Note: the PDK is modified. The flow below ran on ASAP7 with modified .lib files, in which the cells' delays, pin capacitances and power were randomly rescaled. The results are therefore not those of the original ASAP7. The other PDK files (.lef, .gds, wire RC) are unchanged.

[config.mk]
export PLATFORM = asap7
export DESIGN_NAME = camera_power_seq
export DESIGN_NICKNAME = d
export VERILOG_FILES = /design/src/rtl/camera_power_seq.sv
export SDC_FILE = /design/constraint.sdc
export NUM_CORES = 1
export LEC_CHECK = 0
export ABC_AREA = 1
export BUFFER_PORTS_ARGS = -buffer_cell BUFx2_ASAP7_75t_R
export CAP_MARGIN = 10
export CELL_PAD_IN_SITES_DETAIL_PLACEMENT = 2
export CELL_PAD_IN_SITES_GLOBAL_PLACEMENT = 2
export CORE_ASPECT_RATIO = 0.8
export CORE_MARGIN = 1
export CORE_UTILIZATION = 30
export CORNER = WC
export DETAILED_ROUTE_END_ITERATION = 7
export PLACE_DENSITY_LB_ADDON = 0.05
export SETUP_SLACK_MARGIN = 5.0
export SYNTH_ARGS = -nofsm -noshare
export SYNTH_HDL_FRONTEND = slang
export SYNTH_SLANG_ARGS = --single-unit
export WC_NLDM_LIB_FILES = /design/modified/asap7sc7p5t_AO_RVT_SS_nldm_211120.lib /design/modified/asap7sc7p5t_INVBUF_RVT_SS_nldm_220122.lib /design/modified/asap7sc7p5t_OA_RVT_SS_nldm_211120.lib /design/modified/asap7sc7p5t_SIMPLE_RVT_SS_nldm_211120.lib /design/modified/asap7sc7p5t_SEQ_RVT_SS_nldm_220123.lib
[constraint.sdc]
# times in ps, capacitances in fF
create_clock -name clk_50M -period 545 [get_ports clk_50M]
set_input_delay 109 -clock clk_50M [delete_from_list [all_inputs] [get_ports clk_50M]]
set_output_delay 109 -clock clk_50M [all_outputs]
set_load 1 [all_outputs]
[src/rtl/camera_power_seq.sv]
// ---------------------------------------------------------------------------
// camera_power_seq
//
// Power-up sequencer for NUM_CAM image sensors. It drives the common sensor
// power sequence: PWDN release, then RESETB release, then SCCB-init enable.
// It also provides:
//   - per-channel enable masking,
//   - a software restart path that power-cycles every sensor,
//   - a ready flag and a state readout.
//
// Ports
//   clk_50M      in   1        board 50 MHz clock
//   reset_n      in   1        synchronous, active-low reset
//   restart      in   1        request to power-cycle all sensors (pulse it)
//   cam_en       in   NUM_CAM  per-channel enable; 0 keeps that channel off
//   camera_pwnd  out  NUM_CAM  per-channel PWDN, active-high
//   camera_rstn  out  NUM_CAM  per-channel RESETB, active-low
//   initial_en   out  1        high once sensors may be configured over SCCB
//   ready        out  1        high in READY
//   seq_state    out  3        state: OFF=0 PWDN_WAIT=1 RST_WAIT=2
//                              INIT_WAIT=3 READY=4
//
// Build option
//   CAM_SEQ_SIM_FAST_EN : when defined, the delays shrink to
//                         T_PWDN=25, T_RST=5, T_INIT=105, T_OFF=10 cycles.
//                         This is for simulation only. CNT_W is not changed.
// ---------------------------------------------------------------------------
module camera_power_seq #(
   parameter int NUM_CAM = 2,
   parameter int T_PWDN  = 250000,
   parameter int T_RST   = 65000,
   parameter int T_INIT  = 1050000,
   parameter int T_OFF   = 50000,
   parameter int CNT_W   = 21
) (
   input  logic               clk_50M,
   input  logic               reset_n,
   input  logic               restart,
   input  logic [NUM_CAM-1:0] cam_en,
   output logic [NUM_CAM-1:0] camera_pwnd,
   output logic [NUM_CAM-1:0] camera_rstn,
   output logic               initial_en,
   output logic               ready,
   output logic [2:0]         seq_state
);

   typedef enum logic [2:0] {
      ST_OFF       = 3'd0,
      ST_PWDN_WAIT = 3'd1,
      ST_RST_WAIT  = 3'd2,
      ST_INIT_WAIT = 3'd3,
      ST_READY     = 3'd4
   } state_t;

`ifdef CAM_SEQ_SIM_FAST_EN
   localparam int D_PWDN = 25;
   localparam int D_RST  = 5;
   localparam int D_INIT = 105;
   localparam int D_OFF  = 10;
`else
   localparam int D_PWDN = T_PWDN;
   localparam int D_RST  = T_RST;
   localparam int D_INIT = T_INIT;
   localparam int D_OFF  = T_OFF;
`endif

   // Terminal count for each timed state. A state entered with cnt=0
   // therefore lasts exactly D_* cycles.
   localparam logic [CNT_W-1:0] LAST_PWDN = CNT_W'(D_PWDN - 1);
   localparam logic [CNT_W-1:0] LAST_RST  = CNT_W'(D_RST  - 1);
   localparam logic [CNT_W-1:0] LAST_INIT = CNT_W'(D_INIT - 1);
   localparam logic [CNT_W-1:0] LAST_OFF  = CNT_W'(D_OFF  - 1);

   state_t             state_q,       state_d;
   logic [CNT_W-1:0]   cnt_q,         cnt_d;
   logic               restart_prev_q, restart_prev_d;
   logic [NUM_CAM-1:0] camera_pwnd_q, camera_pwnd_d;
   logic [NUM_CAM-1:0] camera_rstn_q, camera_rstn_d;
   logic               initial_en_q,  initial_en_d;
   logic               ready_q,       ready_d;
   logic [2:0]         seq_state_q,   seq_state_d;

   logic               restart_pulse;
   logic               seq_pwnd_d;
   logic               seq_rstn_d;

   always_comb begin
      state_d        = state_q;
      cnt_d          = cnt_q + CNT_W'(1);
      restart_prev_d = restart;

      // A held-high restart acts only once. Without this, a long pulse
      // would re-enter OFF each time the sequence leaves OFF.
      restart_pulse  = restart & ~restart_prev_q;

      case (state_q)
         ST_OFF: begin
            if (cnt_q == LAST_OFF) begin
               cnt_d   = '0;
               state_d = ST_PWDN_WAIT;
            end
         end
         ST_PWDN_WAIT: begin
            if (cnt_q == LAST_PWDN) begin
               cnt_d   = '0;
               state_d = ST_RST_WAIT;
            end
         end
         ST_RST_WAIT: begin
            if (cnt_q == LAST_RST) begin
               cnt_d   = '0;
               state_d = ST_INIT_WAIT;
            end
         end
         ST_INIT_WAIT: begin
            if (cnt_q == LAST_INIT) begin
               cnt_d   = '0;
               state_d = ST_READY;
            end
         end
         ST_READY: begin
            // Terminal state. Keep the counter parked at zero.
            cnt_d = '0;
         end
         default: begin
            cnt_d   = '0;
            state_d = ST_PWDN_WAIT;
         end
      endcase

      // A restart seen while already OFF is dropped, so it cannot
      // stretch the off time.
      if (restart_pulse && (state_q != ST_OFF)) begin
         state_d = ST_OFF;
         cnt_d   = '0;
      end

      // The outputs are decoded from the next state. This lets the
      // registered outputs change on the same edge as the state.
      seq_pwnd_d    = (state_d == ST_OFF) || (state_d == ST_PWDN_WAIT);
      seq_rstn_d    = (state_d == ST_INIT_WAIT) || (state_d == ST_READY);

      camera_pwnd_d = {NUM_CAM{seq_pwnd_d}} | ~cam_en;
      camera_rstn_d = {NUM_CAM{seq_rstn_d}} &  cam_en;
      initial_en_d  = (state_d == ST_READY);
      ready_d       = (state_d == ST_READY);
      seq_state_d   = state_d;
   end

   // Reset enters PWDN_WAIT directly. Power-on does not pass through OFF.
   always_ff @(posedge clk_50M) begin
      if (!reset_n) begin
         state_q        <= ST_PWDN_WAIT;
         cnt_q          <= '0;
         restart_prev_q <= 1'b0;
         camera_pwnd_q  <= '1;
         camera_rstn_q  <= '0;
         initial_en_q   <= 1'b0;
         ready_q        <= 1'b0;
         seq_state_q    <= 3'd1;
      end else begin
         state_q        <= state_d;
         cnt_q          <= cnt_d;
         restart_prev_q <= restart_prev_d;
         camera_pwnd_q  <= camera_pwnd_d;
         camera_rstn_q  <= camera_rstn_d;
         initial_en_q   <= initial_en_d;
         ready_q        <= ready_d;
         seq_state_q    <= seq_state_d;
      end
   end

   assign camera_pwnd = camera_pwnd_q;
   assign camera_rstn = camera_rstn_q;
   assign initial_en  = initial_en_q;
   assign ready       = ready_q;
   assign seq_state   = seq_state_q;

endmodule

[asap7_excerpts/config.mk]
# Excerpt of asap7/config.mk
# The design's config.mk overrides what is set with ?=.
export DONT_USE_CELLS          = *x1p*_ASAP7* *xp*_ASAP7*
export DONT_USE_CELLS          += SDF* ICG*
export MIN_ROUTING_LAYER       ?= M2
export MIN_CLK_ROUTING_LAYER   ?= M4
export MAX_ROUTING_LAYER       ?= M7
[asap7_excerpts/tech.lef]
# Excerpt of asap7/lef/asap7_tech_1x_201209.lef
LAYER M2
  TYPE ROUTING ;
  DIRECTION HORIZONTAL ;
  WIDTH 0.018 ;
  PITCH 0.045 0.036 ;
END M2
LAYER M3
  TYPE ROUTING ;
  DIRECTION VERTICAL ;
  PITCH 0.036 ;
  WIDTH 0.018 ;
END M3
LAYER M4
  TYPE ROUTING ;
  DIRECTION HORIZONTAL ;
  PITCH 0.048 ;
  WIDTH 0.024 ;
END M4
LAYER M5
  TYPE ROUTING ;
  DIRECTION VERTICAL ;
  PITCH 0.048 ;
  WIDTH 0.024 ;
END M5
LAYER M6
  TYPE ROUTING ;
  DIRECTION HORIZONTAL ;
  PITCH 0.064 ;
  WIDTH 0.032 ;
END M6
LAYER M7
  TYPE ROUTING ;
  DIRECTION VERTICAL ;
  PITCH 0.064 ;
  WIDTH 0.032 ;
  TYPE ROUTING ;
  DIRECTION VERTICAL ;
END M7
# Excerpt of asap7/lef/asap7sc7p5t_28_R_1x_220121a.lef
SITE asap7sc7p5t
  CLASS CORE ;
  SIZE 0.054 BY 0.270 ;
END asap7sc7p5t
[asap7_excerpts/setRC.tcl]
# Excerpt of asap7/setRC.tcl
# kohm/um and fF/um, for estimates until the routed wires are extracted.
set_layer_rc -layer M2 -resistance 4.62311E-02 -capacitance 1.84542E-01
set_layer_rc -layer M3 -resistance 3.63251E-02 -capacitance 1.53955E-01
set_layer_rc -layer M4 -resistance 2.03083E-02 -capacitance 1.89434E-01
set_layer_rc -layer M5 -resistance 1.93005E-02 -capacitance 1.71593E-01
set_layer_rc -layer M6 -resistance 1.18619E-02 -capacitance 1.76146E-01
set_layer_rc -layer M7 -resistance 1.25311E-02 -capacitance 1.47030E-01
set_wire_rc -signal -resistance 3.23151E-02 -capacitance 1.73323E-01
set_wire_rc -clock -resistance 5.13971E-02 -capacitance 1.44549E-01
[asap7_excerpts/modified/cells.lib]
/* Modified .lib (not the original ASAP7 values) */
/* Excerpt of the modified library that the flow read. It holds, for a selection of cell families,
   the type with the most instances after synthesis of run 1. Some cells of the worst setup path
   after layout of run 1 are included. Some of that path's arcs have their delay table, with only
   the index points near the path's slews and loads. The other tables are samples, cut to their
   first index points. All files have the units and conditions of the first. Everything else is left
   out. */
/* /design/modified/asap7sc7p5t_AO_RVT_SS_nldm_211120.lib (modified) */
library (asap7sc7p5t_AO_RVT_SS_nldm_211120) {
  delay_model : table_lookup;
  capacitive_load_unit (1,ff);
  leakage_power_unit : "1pW";
  time_unit : "1ps";
  voltage_unit : "1V";
  nom_voltage : 0.63;
  lu_table_template (delay_template_7x7_x1) {
    variable_1 : input_net_transition;
    variable_2 : total_output_net_capacitance;
  }
  cell (AOI21x1_ASAP7_75t_R) {
    area : 0.11664;
    leakage_power () {
      value : 1193.79;
    }
    pin (Y) {
      direction : output;
      function : "(!A1 * !B) + (!A2 * !B)";
      timing () {
        related_pin : "A1";
        timing_sense : negative_unate;
        timing_type : combinational;
        cell_rise (delay_template_7x7_x1) {
          index_1 ("5, 10");
          index_2 ("0.36, 0.72, 1.44");
          values ( \
            "13.3694, 16.098, 21.3517", \
            "14.6891, 17.4375, 22.7673" \
          );
        }
      }
    }
    pin (A1) {
      direction : input;
      capacitance : 0.916211;
    }
    pin (A2) {
      direction : input;
      capacitance : 0.787963;
    }
    pin (B) {
      direction : input;
      capacitance : 0.949051;
    }
  }
}
/* /design/modified/asap7sc7p5t_INVBUF_RVT_SS_nldm_220122.lib (modified) */
library (asap7sc7p5t_INVBUF_RVT_SS_nldm_211120) {
  lu_table_template (delay_template_7x7_x1) {
    variable_1 : input_net_transition;
    variable_2 : total_output_net_capacitance;
  }
  cell (BUFx2_ASAP7_75t_R) {
    area : 0.0729;
    leakage_power () {
      value : 905.232;
    }
    pin (Y) {
      direction : output;
      function : "A";
    }
    pin (A) {
      direction : input;
      capacitance : 0.481175;
    }
  }
  cell (BUFx6f_ASAP7_75t_R) {
    area : 0.1458;
    pin (Y) {
      direction : output;
      function : "A";
      timing () {
        related_pin : "A";
        timing_sense : positive_unate;
        timing_type : combinational;
        cell_rise (delay_template_7x7_x1) {
          index_1 ("40, 80, 160, 320");
          index_2 ("5.76, 11.52, 23.04");
          values ( \
            "60.0791, 71.2325, 92.1777", \
            "75.7185, 87.0302, 108.058", \
            "97.8424, 109.497, 130.591", \
            "127.648, 140.188, 161.539" \
          );
        }
      }
    }
    pin (A) {
      direction : input;
      capacitance : 1.06328;
    }
  }
  cell (INVx1_ASAP7_75t_R) {
    area : 0.04374;
    leakage_power () {
      value : 353.579;
    }
    pin (Y) {
      direction : output;
      function : "!A";
      timing () {
        related_pin : "A";
        timing_sense : negative_unate;
        timing_type : combinational;
        cell_rise (delay_template_7x7_x1) {
          index_1 ("20, 40, 80");
          index_2 ("0.72, 1.44");
          values ( \
            "15.8184, 20.83", \
            "20.9744, 27.8992", \
            "27.7991, 37.4416" \
          );
        }
      }
    }
    pin (A) {
      direction : input;
      capacitance : 0.700307;
    }
  }
}
/* /design/modified/asap7sc7p5t_OA_RVT_SS_nldm_211120.lib (modified) */
library (asap7sc7p5t_OA_RVT_SS_nldm_211120) {
  lu_table_template (delay_template_7x7_x1) {
    variable_1 : input_net_transition;
    variable_2 : total_output_net_capacitance;
  }
  power_lut_template (power_template_7x7_x1) {
    variable_1 : input_transition_time;
    variable_2 : total_output_net_capacitance;
  }
  cell (OAI21x1_ASAP7_75t_R) {
    area : 0.11664;
    leakage_power () {
      value : 992.789;
    }
    pin (Y) {
      direction : output;
      function : "(!A1 * !A2) + (!B)";
      timing () {
        related_pin : "A1";
        timing_sense : negative_unate;
        timing_type : combinational;
        cell_rise (delay_template_7x7_x1) {
          index_1 ("20, 40");
          index_2 ("2.88, 5.76");
          values ( \
            "36.5216, 56.4684", \
            "43.1873, 63.2825" \
          );
        }
      }
      timing () {
        related_pin : "A2";
        timing_sense : negative_unate;
        timing_type : combinational;
        cell_fall (delay_template_7x7_x1) {
          index_1 ("10, 20, 40, 80");
          index_2 ("0.72, 1.44, 2.88");
          values ( \
            "13.4701, 16.9579, 23.838", \
            "16.2633, 19.8925, 26.74", \
            "20.5852, 24.7747, 32.4682", \
            "26.8515, 32.3078, 41.5895" \
          );
        }
      }
      internal_power () {
        related_pin : "B";
        when : "(!A1 * A2)";
        rise_power (power_template_7x7_x1) {
          index_1 ("5, 10, 20");
          index_2 ("0.72, 1.44, 2.88");
          values ( \
            "0.294154, 0.297834, 0.301064", \
            "0.288925, 0.292598, 0.297805", \
            "0.281874, 0.286821, 0.290291" \
          );
        }
      }
    }
    pin (A1) {
      direction : input;
      capacitance : 1.12078;
    }
    pin (A2) {
      direction : input;
      capacitance : 0.95306;
    }
    pin (B) {
      direction : input;
      capacitance : 1.27264;
    }
  }
}
/* /design/modified/asap7sc7p5t_SIMPLE_RVT_SS_nldm_211120.lib (modified) */
library (asap7sc7p5t_SIMPLE_RVT_SS_nldm_211120) {
  lu_table_template (delay_template_7x7_x1) {
    variable_1 : input_net_transition;
    variable_2 : total_output_net_capacitance;
  }
  power_lut_template (power_template_7x7_x1) {
    variable_1 : input_transition_time;
    variable_2 : total_output_net_capacitance;
  }
  cell (AND2x2_ASAP7_75t_R) {
    area : 0.08748;
    leakage_power () {
      value : 1038.89;
    }
    pin (Y) {
      direction : output;
      function : "(A * B)";
      timing () {
        related_pin : "A";
        timing_sense : positive_unate;
        timing_type : combinational;
        cell_rise (delay_template_7x7_x1) {
          index_1 ("5, 10, 20");
          index_2 ("1.44, 2.88");
          values ( \
            "39.6642, 47.6174", \
            "41.663, 49.6122", \
            "45.3349, 53.2594" \
          );
        }
      }
    }
    pin (A) {
      direction : input;
      capacitance : 0.510145;
    }
    pin (B) {
      direction : input;
      capacitance : 0.559042;
    }
  }
  cell (NAND2x1_ASAP7_75t_R) {
    area : 0.08748;
    leakage_power () {
      value : 469.154;
    }
    pin (Y) {
      direction : output;
      function : "(!A) + (!B)";
      timing () {
        related_pin : "A";
        timing_sense : negative_unate;
        timing_type : combinational;
        cell_rise (delay_template_7x7_x1) {
          index_1 ("5, 10, 20");
          index_2 ("0.72, 1.44");
          values ( \
            "26.2674, 34.5964", \
            "29.1527, 37.5532", \
            "35.3606, 43.7102" \
          );
        }
      }
    }
    pin (A) {
      direction : input;
      capacitance : 0.869405;
    }
    pin (B) {
      direction : input;
      capacitance : 0.868977;
    }
  }
  cell (NOR2x1_ASAP7_75t_R) {
    area : 0.08748;
    leakage_power () {
      value : 635.689;
    }
    pin (Y) {
      direction : output;
      function : "(!A * !B)";
      timing () {
        related_pin : "B";
        timing_sense : negative_unate;
        timing_type : combinational;
        cell_fall (delay_template_7x7_x1) {
          index_1 ("40, 80");
          index_2 ("0.72, 1.44, 2.88");
          values ( \
            "34.6041, 43.3469, 57.0019", \
            "46.8618, 59.1708, 77.9097" \
          );
        }
      }
    }
    pin (A) {
      direction : input;
      capacitance : 1.09064;
    }
    pin (B) {
      direction : input;
      capacitance : 1.10856;
    }
  }
  cell (OR3x1_ASAP7_75t_R) {
    area : 0.08748;
    leakage_power () {
      value : 973.409;
    }
    pin (Y) {
      direction : output;
      function : "(A) + (B) + (C)";
      timing () {
        related_pin : "B";
        timing_sense : positive_unate;
        timing_type : combinational;
        cell_fall (delay_template_7x7_x1) {
          index_1 ("20, 40");
          index_2 ("0.72, 1.44");
          values ( \
            "52.4623, 58.8103", \
            "57.4676, 63.8324" \
          );
        }
      }
      internal_power () {
        related_pin : "C";
        rise_power (power_template_7x7_x1) {
          index_1 ("5, 10, 20");
          index_2 ("0.72, 1.44, 2.88");
          values ( \
            "0.0677233, 0.0701524, 0.0720683", \
            "0.0663696, 0.0687995, 0.0708444", \
            "0.06305, 0.0650952, 0.0672511" \
          );
        }
      }
    }
    pin (A) {
      direction : input;
      capacitance : 0.631556;
    }
    pin (B) {
      direction : input;
      capacitance : 0.587538;
    }
    pin (C) {
      direction : input;
      capacitance : 0.588138;
    }
  }
  cell (XOR2x2_ASAP7_75t_R) {
    area : 0.16038;
    leakage_power () {
      value : 1876.17;
    }
    pin (Y) {
      direction : output;
      function : "(A * !B) + (!A * B)";
      timing () {
        related_pin : "A";
        timing_sense : positive_unate;
        timing_type : combinational;
        when : "!B";
        cell_rise (delay_template_7x7_x1) {
          index_1 ("5, 10");
          index_2 ("1.44, 2.88");
          values ( \
            "34.3404, 40.6877", \
            "35.8546, 42.1883" \
          );
        }
      }
    }
    pin (A) {
      direction : input;
      capacitance : 0.79642;
    }
    pin (B) {
      direction : input;
      capacitance : 0.847087;
    }
  }
}
/* /design/modified/asap7sc7p5t_SEQ_RVT_SS_nldm_220123.lib (modified) */
library (asap7sc7p5t_SEQ_RVT_SS_nldm_220123) {
  lu_table_template (delay_template_7x7) {
    variable_1 : input_net_transition;
    variable_2 : total_output_net_capacitance;
  }
  power_lut_template (passive_power_template_7x1) {
    variable_1 : input_transition_time;
  }
  cell (DFFHQNx1_ASAP7_75t_R) {
    area : 0.2916;
    leakage_power () {
      value : 2235.25;
    }
    pin (QN) {
      direction : output;
      function : "IQN";
      timing () {
        related_pin : "CLK";
        timing_sense : non_unate;
        timing_type : rising_edge;
        cell_fall (delay_template_7x7) {
          index_1 ("20, 40, 80");
          index_2 ("0.72, 1.44, 2.88");
          values ( \
            "81.0688, 90.12, 104.379", \
            "88.5152, 97.5621, 111.824", \
            "100.112, 109.149, 123.405" \
          );
        }
      }
    }
    pin (CLK) {
      direction : input;
      capacitance : 0.397508;
      internal_power () {
        when : "(!D * !QN)";
        fall_power (passive_power_template_7x1) {
          index_1 ("5, 10");
          values ( \
            "0.532536, 0.530055" \
          );
        }
      }
    }
    pin (D) {
      direction : input;
      capacitance : 0.467006;
    }
    ff (IQN,IQNN) {
      clocked_on : "CLK";
      next_state : "!D";
    }
  }
}
# results with the modified .lib
## Cells and area after synthesis of run 1, for the excerpt's cell types

Cells by type:

| cell type | number | area of all instances (µm²) |
|---|---|---|
| DFFHQNx1 | 29 | 8.456 |
| INVx1 | 27 | 1.181 |
| OR3x1 | 26 | 2.274 |
| OAI21x1 | 13 | 1.516 |
| NAND2x1 | 13 | 1.137 |
| AOI21x1 | 12 | 1.400 |
| AND2x2 | 10 | 0.875 |
| NOR2x1 | 6 | 0.525 |
| XOR2x2 | 5 | 0.802 |
| BUFx2 | 3 | 0.219 |
| BUFx6f | 2 | 0.292 |
| types not in the excerpt (17) | 60 | 6.809 |
| total | 206 | 25.486 |

## Cell delays on the worst setup path of the routed design of run 1

Loads are pin plus wire capacitance. Wire resistance can move a delay away from a plain table lookup.

- Path kind: register to register
- Clock arrival at the launching flip-flop: 127.8 ps

Arc by arc:

| cell type | pins | edges | wire delay to the input (ps) | input slew (ps) | load (fF) | arc delay (ps) |
|---|---|---|---|---|---|---|
| DFFHQNx1 | CLK to QN | rise to fall | 0.0 | 70.3 | 2.00 | 111.8 |
| OR2x6 | A to Y | fall to fall | 0.2 | 51.1 | 5.11 | 63.4 |
| OR2x6 | A to Y | fall to fall | 0.8 | 26.2 | 4.36 | 53.6 |
| OR2x6 | A to Y | fall to fall | 0.4 | 23.9 | 4.51 | 52.8 |
| OR3x1 | B to Y | fall to fall | 1.0 | 24.9 | 0.74 | 53.8 |
| INVx1 | A to Y | fall to rise | 0.1 | 21.5 | 1.02 | 18.3 |
| OAI21x1 | A2 to Y | rise to fall | 0.1 | 21.9 | 1.99 | 23.0 |
| OAI21x1 | A1 to Y | fall to rise | 0.1 | 33.7 | 4.91 | 54.8 |
| BUFx6f | A to Y | rise to rise | 0.5 | 91.0 | 9.14 | 85.1 |
| NOR2x1 | B to Y | rise to fall | 0.5 | 50.4 | 0.62 | 36.4 |

- Arrival time: 684.5 ps
- Required time: 667.6 ps
- Path slack: -16.8 ps

# results with the modified .lib
==> results of run 1 <==
==> worst max-delay path, stage by stage (launching register included) <==
cell and delay, ps:
DFFHQNx1 112, OR2x6 63, OR2x6 54, OR2x6 53, OR3x1 54, INVx1 18
OAI21x1 23, OAI21x1 55, BUFx6f 85, NOR2x1 36
==> per-layer routing <==
| metal | GRT usage | wire length, microns | up-vias |
|---|---|---|---|
| M1 | - | - | 753 |
| M2 | 0.124 | 239 | 958 |
| M3 | 0.120 | 267 | 32 |
| M4 | 0.0172 | 19 | 16 |
| M5 | 0.0165 | 13 | 0 |
| M6 | 0 | 0 | 0 |
| M7 | 0 | 0 | - |
==> per-stage QoR <==
step / std cells / util / TNS, ps / worst slack [ps] / total power [mW]
floorplan: 206 / - / -272 / -28.5 / 0.0690
global placement: 300 / 0.361 / -13.7 / -3.14 / 0.0715
detailed placement: 300 / 0.361 / -213 / -19.4 / 0.0716
CTS: 309 / 0.375 / -404 / -32.2 / 0.107
global route: 309 / 0.376 / -455 / -33.2 / 0.109
finish: 309 / 0.376 / -134 / -16.8 / 0.105
==> logic make-up after synthesis <==
group           synth area share
simple gates               0.367
xor+xnor                  0.0503
flops                      0.332
buf+inv                   0.0892
compound gates             0.162
==> layout by cell type (no fill, tap or decap), types with 2 or more instances in the layout <==
cell / count
OR4x2: 2
OR2x2: 13
DFFHQNx2: 3
INVx2: 4
OA21x2: 3
BUFx8: 2
OR4x1: 5
BUFx6f: 4
OR2x6: 3
INVx1: 27
NAND2x2: 4
OR3x1: 26
NOR2x1: 4
AND2x2: 9
BUFx2: 18
NAND2x1: 12
AOI211x1: 3
XOR2x2: 5
AND3x1: 8
AOI21x1: 12
NOR2x2: 7
BUFx3: 25
DFFHQNx1: 26
AO21x1: 3
XNOR2x2: 3
OAI21x1: 13
==> worst min-delay path by stage <==
| stage | from | end | slack (ps) | depth (start not counted) |
|---|---|---|---|---|
| floorplan | cnt_q[19] | cnt_q[19] | 89 | 1 |
| global placement | cnt_q[19] | cnt_q[19] | 91 | 1 |
| detailed placement | cnt_q[19] | cnt_q[19] | 96 | 1 |
| CTS | reset_n | seq_state[0] | 15 | 2 |
| global route | reset_n | seq_state[0] | 8 | 2 |
| finish | reset_n | seq_state[0] | 19 | 2 |
==> power groups by stage <==
stage | Clock, mW | Combinational [mW] | Sequential, mW
final | 0.0362 | 0.00962 | 0.0595
after global routing | 0.0388 | 0.0102 | 0.0597
after CTS | 0.0374 | 0.00978 | 0.0596
after detailed placement | 0 | 0.00962 | 0.0620
after global placement | 0 | 0.00953 | 0.0620
after floorplan | 0 | 0.00689 | 0.0621
==> registers in the layout, summed over array words and instances, names as in the netlist <==
register and cells:
restart_prev_q 1, seq_state 2, camera_pwnd 2, ready 1, camera_rstn 2, cnt_q 21
==> area by class of cell <==
type,count,share of cell area
sequential,29,0.272
inverter,31,0.0452
clock buffer,8,0.0294
tap,60,0.0559
multi-input combinational,139,0.479
timing repair buffer,42,0.119
==> timing repair <==
| action | 4_1_cts | 5_1_grt |
|---|---|---|
| setup buffers | 1 | 0 |
| hold buffers | 0 | 0 |
| resized for setup | 2 | 5 |
| pin swaps | 9 | 4 |
| setup endpoints to repair | 19 | 21 |
==> flow_metrics.env, run 1 <==
export IMPL_status="complete, but fails checks"
export IMPL_violations="negative setup slack"
export IMPL_power_density_nw_per_um2=3370
export IMPL_cp_startpoint="cnt_q[0]"
export IMPL_stdcell_area_sq_um=31.3
export IMPL_dp_hpwl_microns=463
export IMPL_crit_required_ps=668
export IMPL_drt_first_iter_violations=27
export IMPL_yosysMostFrequentCell="DFFHQNx1"
export IMPL_fin_hold_ws_ps=19.0
export IMPL_clockBufferDepth=2
export IMPL_drtPass1Iterations=3
export IMPL_reg2reg_depth=9
export IMPL_crit_type="reg2reg"
export IMPL_hold_class="in2reg"
export IMPL_arrival_ps=684
export IMPL_maxCapViolCount=0
export IMPL_cts_htree_levels=2
export IMPL_viasPerCell=5.69
export IMPL_ir_worst_vdd_uv=738
export IMPL_grt_max_degree=10
export IMPL_fin_crit_ps=562
export IMPL_avgRoutedWirePerCell_microns=1.74
export IMPL_netlist_top_cells_count="29 x DFFHQNx1, 27 x INVx1, 26 x OR3x1"
export IMPL_drive_gt1_frac=0.434
export IMPL_crit_end="cnt_q[4]"
export IMPL_num_rows=30
export IMPL_num_vias=1759
export IMPL_fin_nets=253
export IMPL_cp_end_kind="flop"
export IMPL_syn_area_sq_um=25.5
export IMPL_synthFlopType="DFFHQNx1"
export IMPL_fill_cells=511
export IMPL_syn_inst=206
export IMPL_ys_ff_latch=29
export IMPL_p_sw_frac=0.204
export IMPL_start_kind="flop"
export IMPL_worst_pin_slew_ps=107
export IMPL_cts_tree="built"
export IMPL_finalHoldViolations=0
export IMPL_relSlewSlack=0.666
export IMPL_postRouteAntennaNets=0
export IMPL_yosysTopAreaCellShare=0.332
export IMPL_die_area_sq_um=126
export IMPL_io_pins=14
export IMPL_initial_core_util=0.307
export IMPL_synth_nets=211
export IMPL_seqPwrFrac=0.565
export IMPL_path_max_fanout=6
export IMPL_intPower_uw=83.6
export IMPL_synth_top_area_cell="DFFHQNx1"
export IMPL_multiInputGateArea_sq_um=15.0
export IMPL_grt_overflow=0
export IMPL_diodes=0
export IMPL_yosys_warnings=1
export IMPL_fp_dieH_microns=10.2
export IMPL_synth_seq_area_share=0.332
export IMPL_port_buffers=13
export IMPL_r2r_slack_ps=-17
export IMPL_area_growth_pct=22.8
export IMPL_regArea_sq_um=8.50
export IMPL_rsz0062_at_grt="true"
export IMPL_design_core_area_sq_um=83.1
export IMPL_max_clock_freq_mhz=1780
export IMPL_r2r_end="cnt_q[4]"
export IMPL_p_leak_nw=255
export IMPL_clockPowerShare=0.344
export IMPL_syn_avg_cell_area_sq_um=0.124
export IMPL_ys_types=28
export IMPL_rr_startpoint="cnt_q[0]"
export IMPL_detailed_place_area_sq_um=30.0
export IMPL_grt_use_total=0.0576
export IMPL_cts_made_buffers=5
export IMPL_routed_wirelength_microns=539
export IMPL_worst_slack_ps=-16.8
export IMPL_setup_viol=11
export IMPL_insertion_delay_ps=128
export IMPL_grt_pass1_wl_microns=890
export IMPL_fp_dieW_microns=12.3
export IMPL_place_congestion=0.567
export IMPL_power_switching_uw=21.5
export IMPL_grt_pass1_vias=1939
export IMPL_power_frac_comb=0.091
export IMPL_finalClockSkew_ps=12.3
export IMPL_netlist_top_cells_area="DFFHQNx1 33%, OR3x1 8.9%, OAI21x1 5.9%, AOI21x1 5.5%, INVx1 4.6%"
export IMPL_cts_sinks=29
export IMPL_fin_crit_sh=1.03
export IMPL_postSynth_asyncResetShare=0
export IMPL_final_max_slew_viol_count=0
export IMPL_drc=0
export IMPL_clk_pin_slew_ps=70
export IMPL_root_buffer="BUFx2"
No activity file was read; power rests on OpenSTA's default activity.
==> run 2: changes to the inputs <==
Settings changed: CORE_ASPECT_RATIO 0.8 to 0.6, SLEW_MARGIN set to 10.
# results with the modified .lib
==> run 2 against run 1 <==
Net effect:
- the flow still finishes with violations (negative setup slack)
- critical path depth unchanged
- utilization down 0.65 points
- die area up 0.79%
- combinational power up 2%
- sequential share of layout area up 0.41 points
- flip-flop and latch count unchanged
- sequential power about the same
- worst hold slack better by 2.5 ps
- critical path type unchanged
- largest power group unchanged
==> flow_metrics.env, run 2 (synthesized netlist as in run 1, its figures left out) <==
export IMPL_intPower_uw=78.1
export IMPL_finalHoldViolations=0
export IMPL_drive_gt1_frac=0.433
export IMPL_maxCapViolCount=0
export IMPL_area_growth_pct=20.5
export IMPL_grt_max_degree=9
export IMPL_cts_sinks=29
export IMPL_routed_wirelength_microns=581
export IMPL_cp_end_kind="flop"
export IMPL_grt_pass1_wl_microns=958
export IMPL_relSlewSlack=0.643
export IMPL_finalClockSkew_ps=6.96
export IMPL_initial_core_util=0.307
export IMPL_root_buffer="BUFx4"
export IMPL_cp_startpoint="cnt_q[9]"
export IMPL_ir_worst_vdd_uv=665
export IMPL_r2r_slack_ps=-37
export IMPL_rsz0062_at_grt="true"
export IMPL_crit_end="cnt_q[7]"
export IMPL_crit_required_ps=675
export IMPL_insertion_delay_ps=134
export IMPL_drt_first_iter_violations=23
export IMPL_p_total_uw=100
export IMPL_clockPowerShare=0.311
export IMPL_num_rows=26
export IMPL_design_core_area_sq_um=83.0
export IMPL_arrival_ps=712
export IMPL_layout_common_cells="28 x DFFHQNx1, 26 x INVx1, 25 x OR3x1"
export IMPL_die_area_sq_um=127
export IMPL_avgRoutedWirePerCell_microns=1.94
export IMPL_hold_class="in2reg"
export IMPL_largest_reg_flops=21
export IMPL_seqPwrFrac=0.591
export IMPL_reg2reg_depth=9
export IMPL_worst_path_buf_inv=3
export IMPL_fp_dieW_microns=13.9
export IMPL_cts_htree_levels=2
export IMPL_fin_nets=251
export IMPL_p_sw_frac=0.220
export IMPL_fin_crit_ps=582
export IMPL_place_worst_setup_slack_ps=-37.4
export IMPL_worst_pin_slew_ps=114
export IMPL_violations="negative setup slack"
export IMPL_cts_made_buffers=5
export IMPL_status="complete, but fails checks"
export IMPL_diodes=0
export IMPL_drc=0
export IMPL_grt_use_total=0.0601
export IMPL_grt_overflow=0
export IMPL_crit_cells=9
export IMPL_power_density_nw_per_um2=3270
export IMPL_place_congestion=0.557
export IMPL_grt_pass1_vias=1905
export IMPL_crit_type="reg2reg"
export IMPL_num_vias=1774
export IMPL_max_clock_freq_mhz=1720
export IMPL_fill_cells=512
export IMPL_rr_startpoint="cnt_q[9]"
export IMPL_path_cells="BUFx6f -> NAND2x2 -> OR3x1 -> OR3x1 -> INVx1 -> OAI21x1 -> OAI21x1 -> BUFx6f -> NOR2x1"
export IMPL_viasPerCell=5.93
export IMPL_drtPass1Iterations=4
export IMPL_port_buffers=13
export IMPL_postRouteAntennaNets=0
export IMPL_cts_tree="built"
export IMPL_final_max_slew_viol_count=0
export IMPL_start_kind="flop"
export IMPL_power_frac_comb=0.098
export IMPL_hold_buffers=0
export IMPL_path_max_fanout=5
export IMPL_slowest_delay_ps=138
export IMPL_top_register="cnt_q"
export IMPL_slowest_stage="DFFHQNx1"
export IMPL_dp_hpwl_microns=464
export IMPL_fin_crit_sh=1.07
export IMPL_io_pins=14
export IMPL_clk_pin_slew_ps=48
export IMPL_fp_dieH_microns=9.14
export IMPL_worst_slack_ps=-36.8
export IMPL_power_switching_uw=22.2
export IMPL_clockBufferDepth=2
export IMPL_r2r_end="cnt_q[7]"
export IMPL_critPathTopFamily="buffers and inverters"
export IMPL_setup_viol=16
export IMPL_final_common_cell="DFFHQNx1"
export IMPL_p_leak_nw=249
-- run 2: how the worst min path moves through the flow --
stage                   start            to  slack (ps)  cells after the start
floorplan           cnt_q[19]     cnt_q[19]          89                      1
global route          reset_n  seq_state[0]          21                      2
detailed placement  cnt_q[19]     cnt_q[19]          96                      1
finish                reset_n  seq_state[0]          21                      2
global placement    cnt_q[19]     cnt_q[19]          92                      1
CTS                   reset_n  seq_state[0]          18                      2
-- run 2: timing repair --
item	4_1_cts	5_1_grt
cloned	1	0
pin swaps	15	10
gates resized for setup	6	4
endpoints found under the setup margin	20	26
setup buffers	3	0
-- run 2: cell type report --
type                       instances  area [sq um]  share of cell area
tap                               52          1.52              0.0494
inverter                          31          1.43              0.0465
timing repair buffer              40          3.54               0.115
clock buffer                       8         0.729              0.0237
sequential                        29          8.47               0.276
multi-input combinational        139          15.0               0.489
-- run 2: power by group through the flow --
stage	registers, mW	logic, mW	clock network, mW
5_1_grt	0.0595	0.0102	0.0332
4_1_cts	0.0594	0.00989	0.0320
6_report	0.0594	0.00980	0.0313
3_5_place_dp	0.0620	0.00923	0
2_1_floorplan	0.0621	0.00689	0
3_3_place_gp	0.0619	0.00909	0
-- run 2: stage by stage --
step / std cells / cell area, sq um / TNS [ps] / hold slack, ps / util
after CTS: 299 / 30.6 / -429 / 18.2 / 0.369
after global placement: 287 / 29.2 / 0 / 91.7 / 0.352
after floorplan: 206 / 25.5 / -272 / 89.1 / -
after global routing: 299 / 30.7 / -768 / 20.5 / 0.370
final: 299 / 30.7 / -436 / 21.5 / 0.370
after detailed placement: 287 / 29.2 / -471 / 95.6 / 0.352
-- run 2: layer usage --
metal  GRT usage  wire (microns)  up-vias
M5        0.0157              15        2
M3         0.112             264       36
M7             0               0        -
M4        0.0153              14       16
M1             -               -      748
M2         0.148             284      972
M6             0               1        0
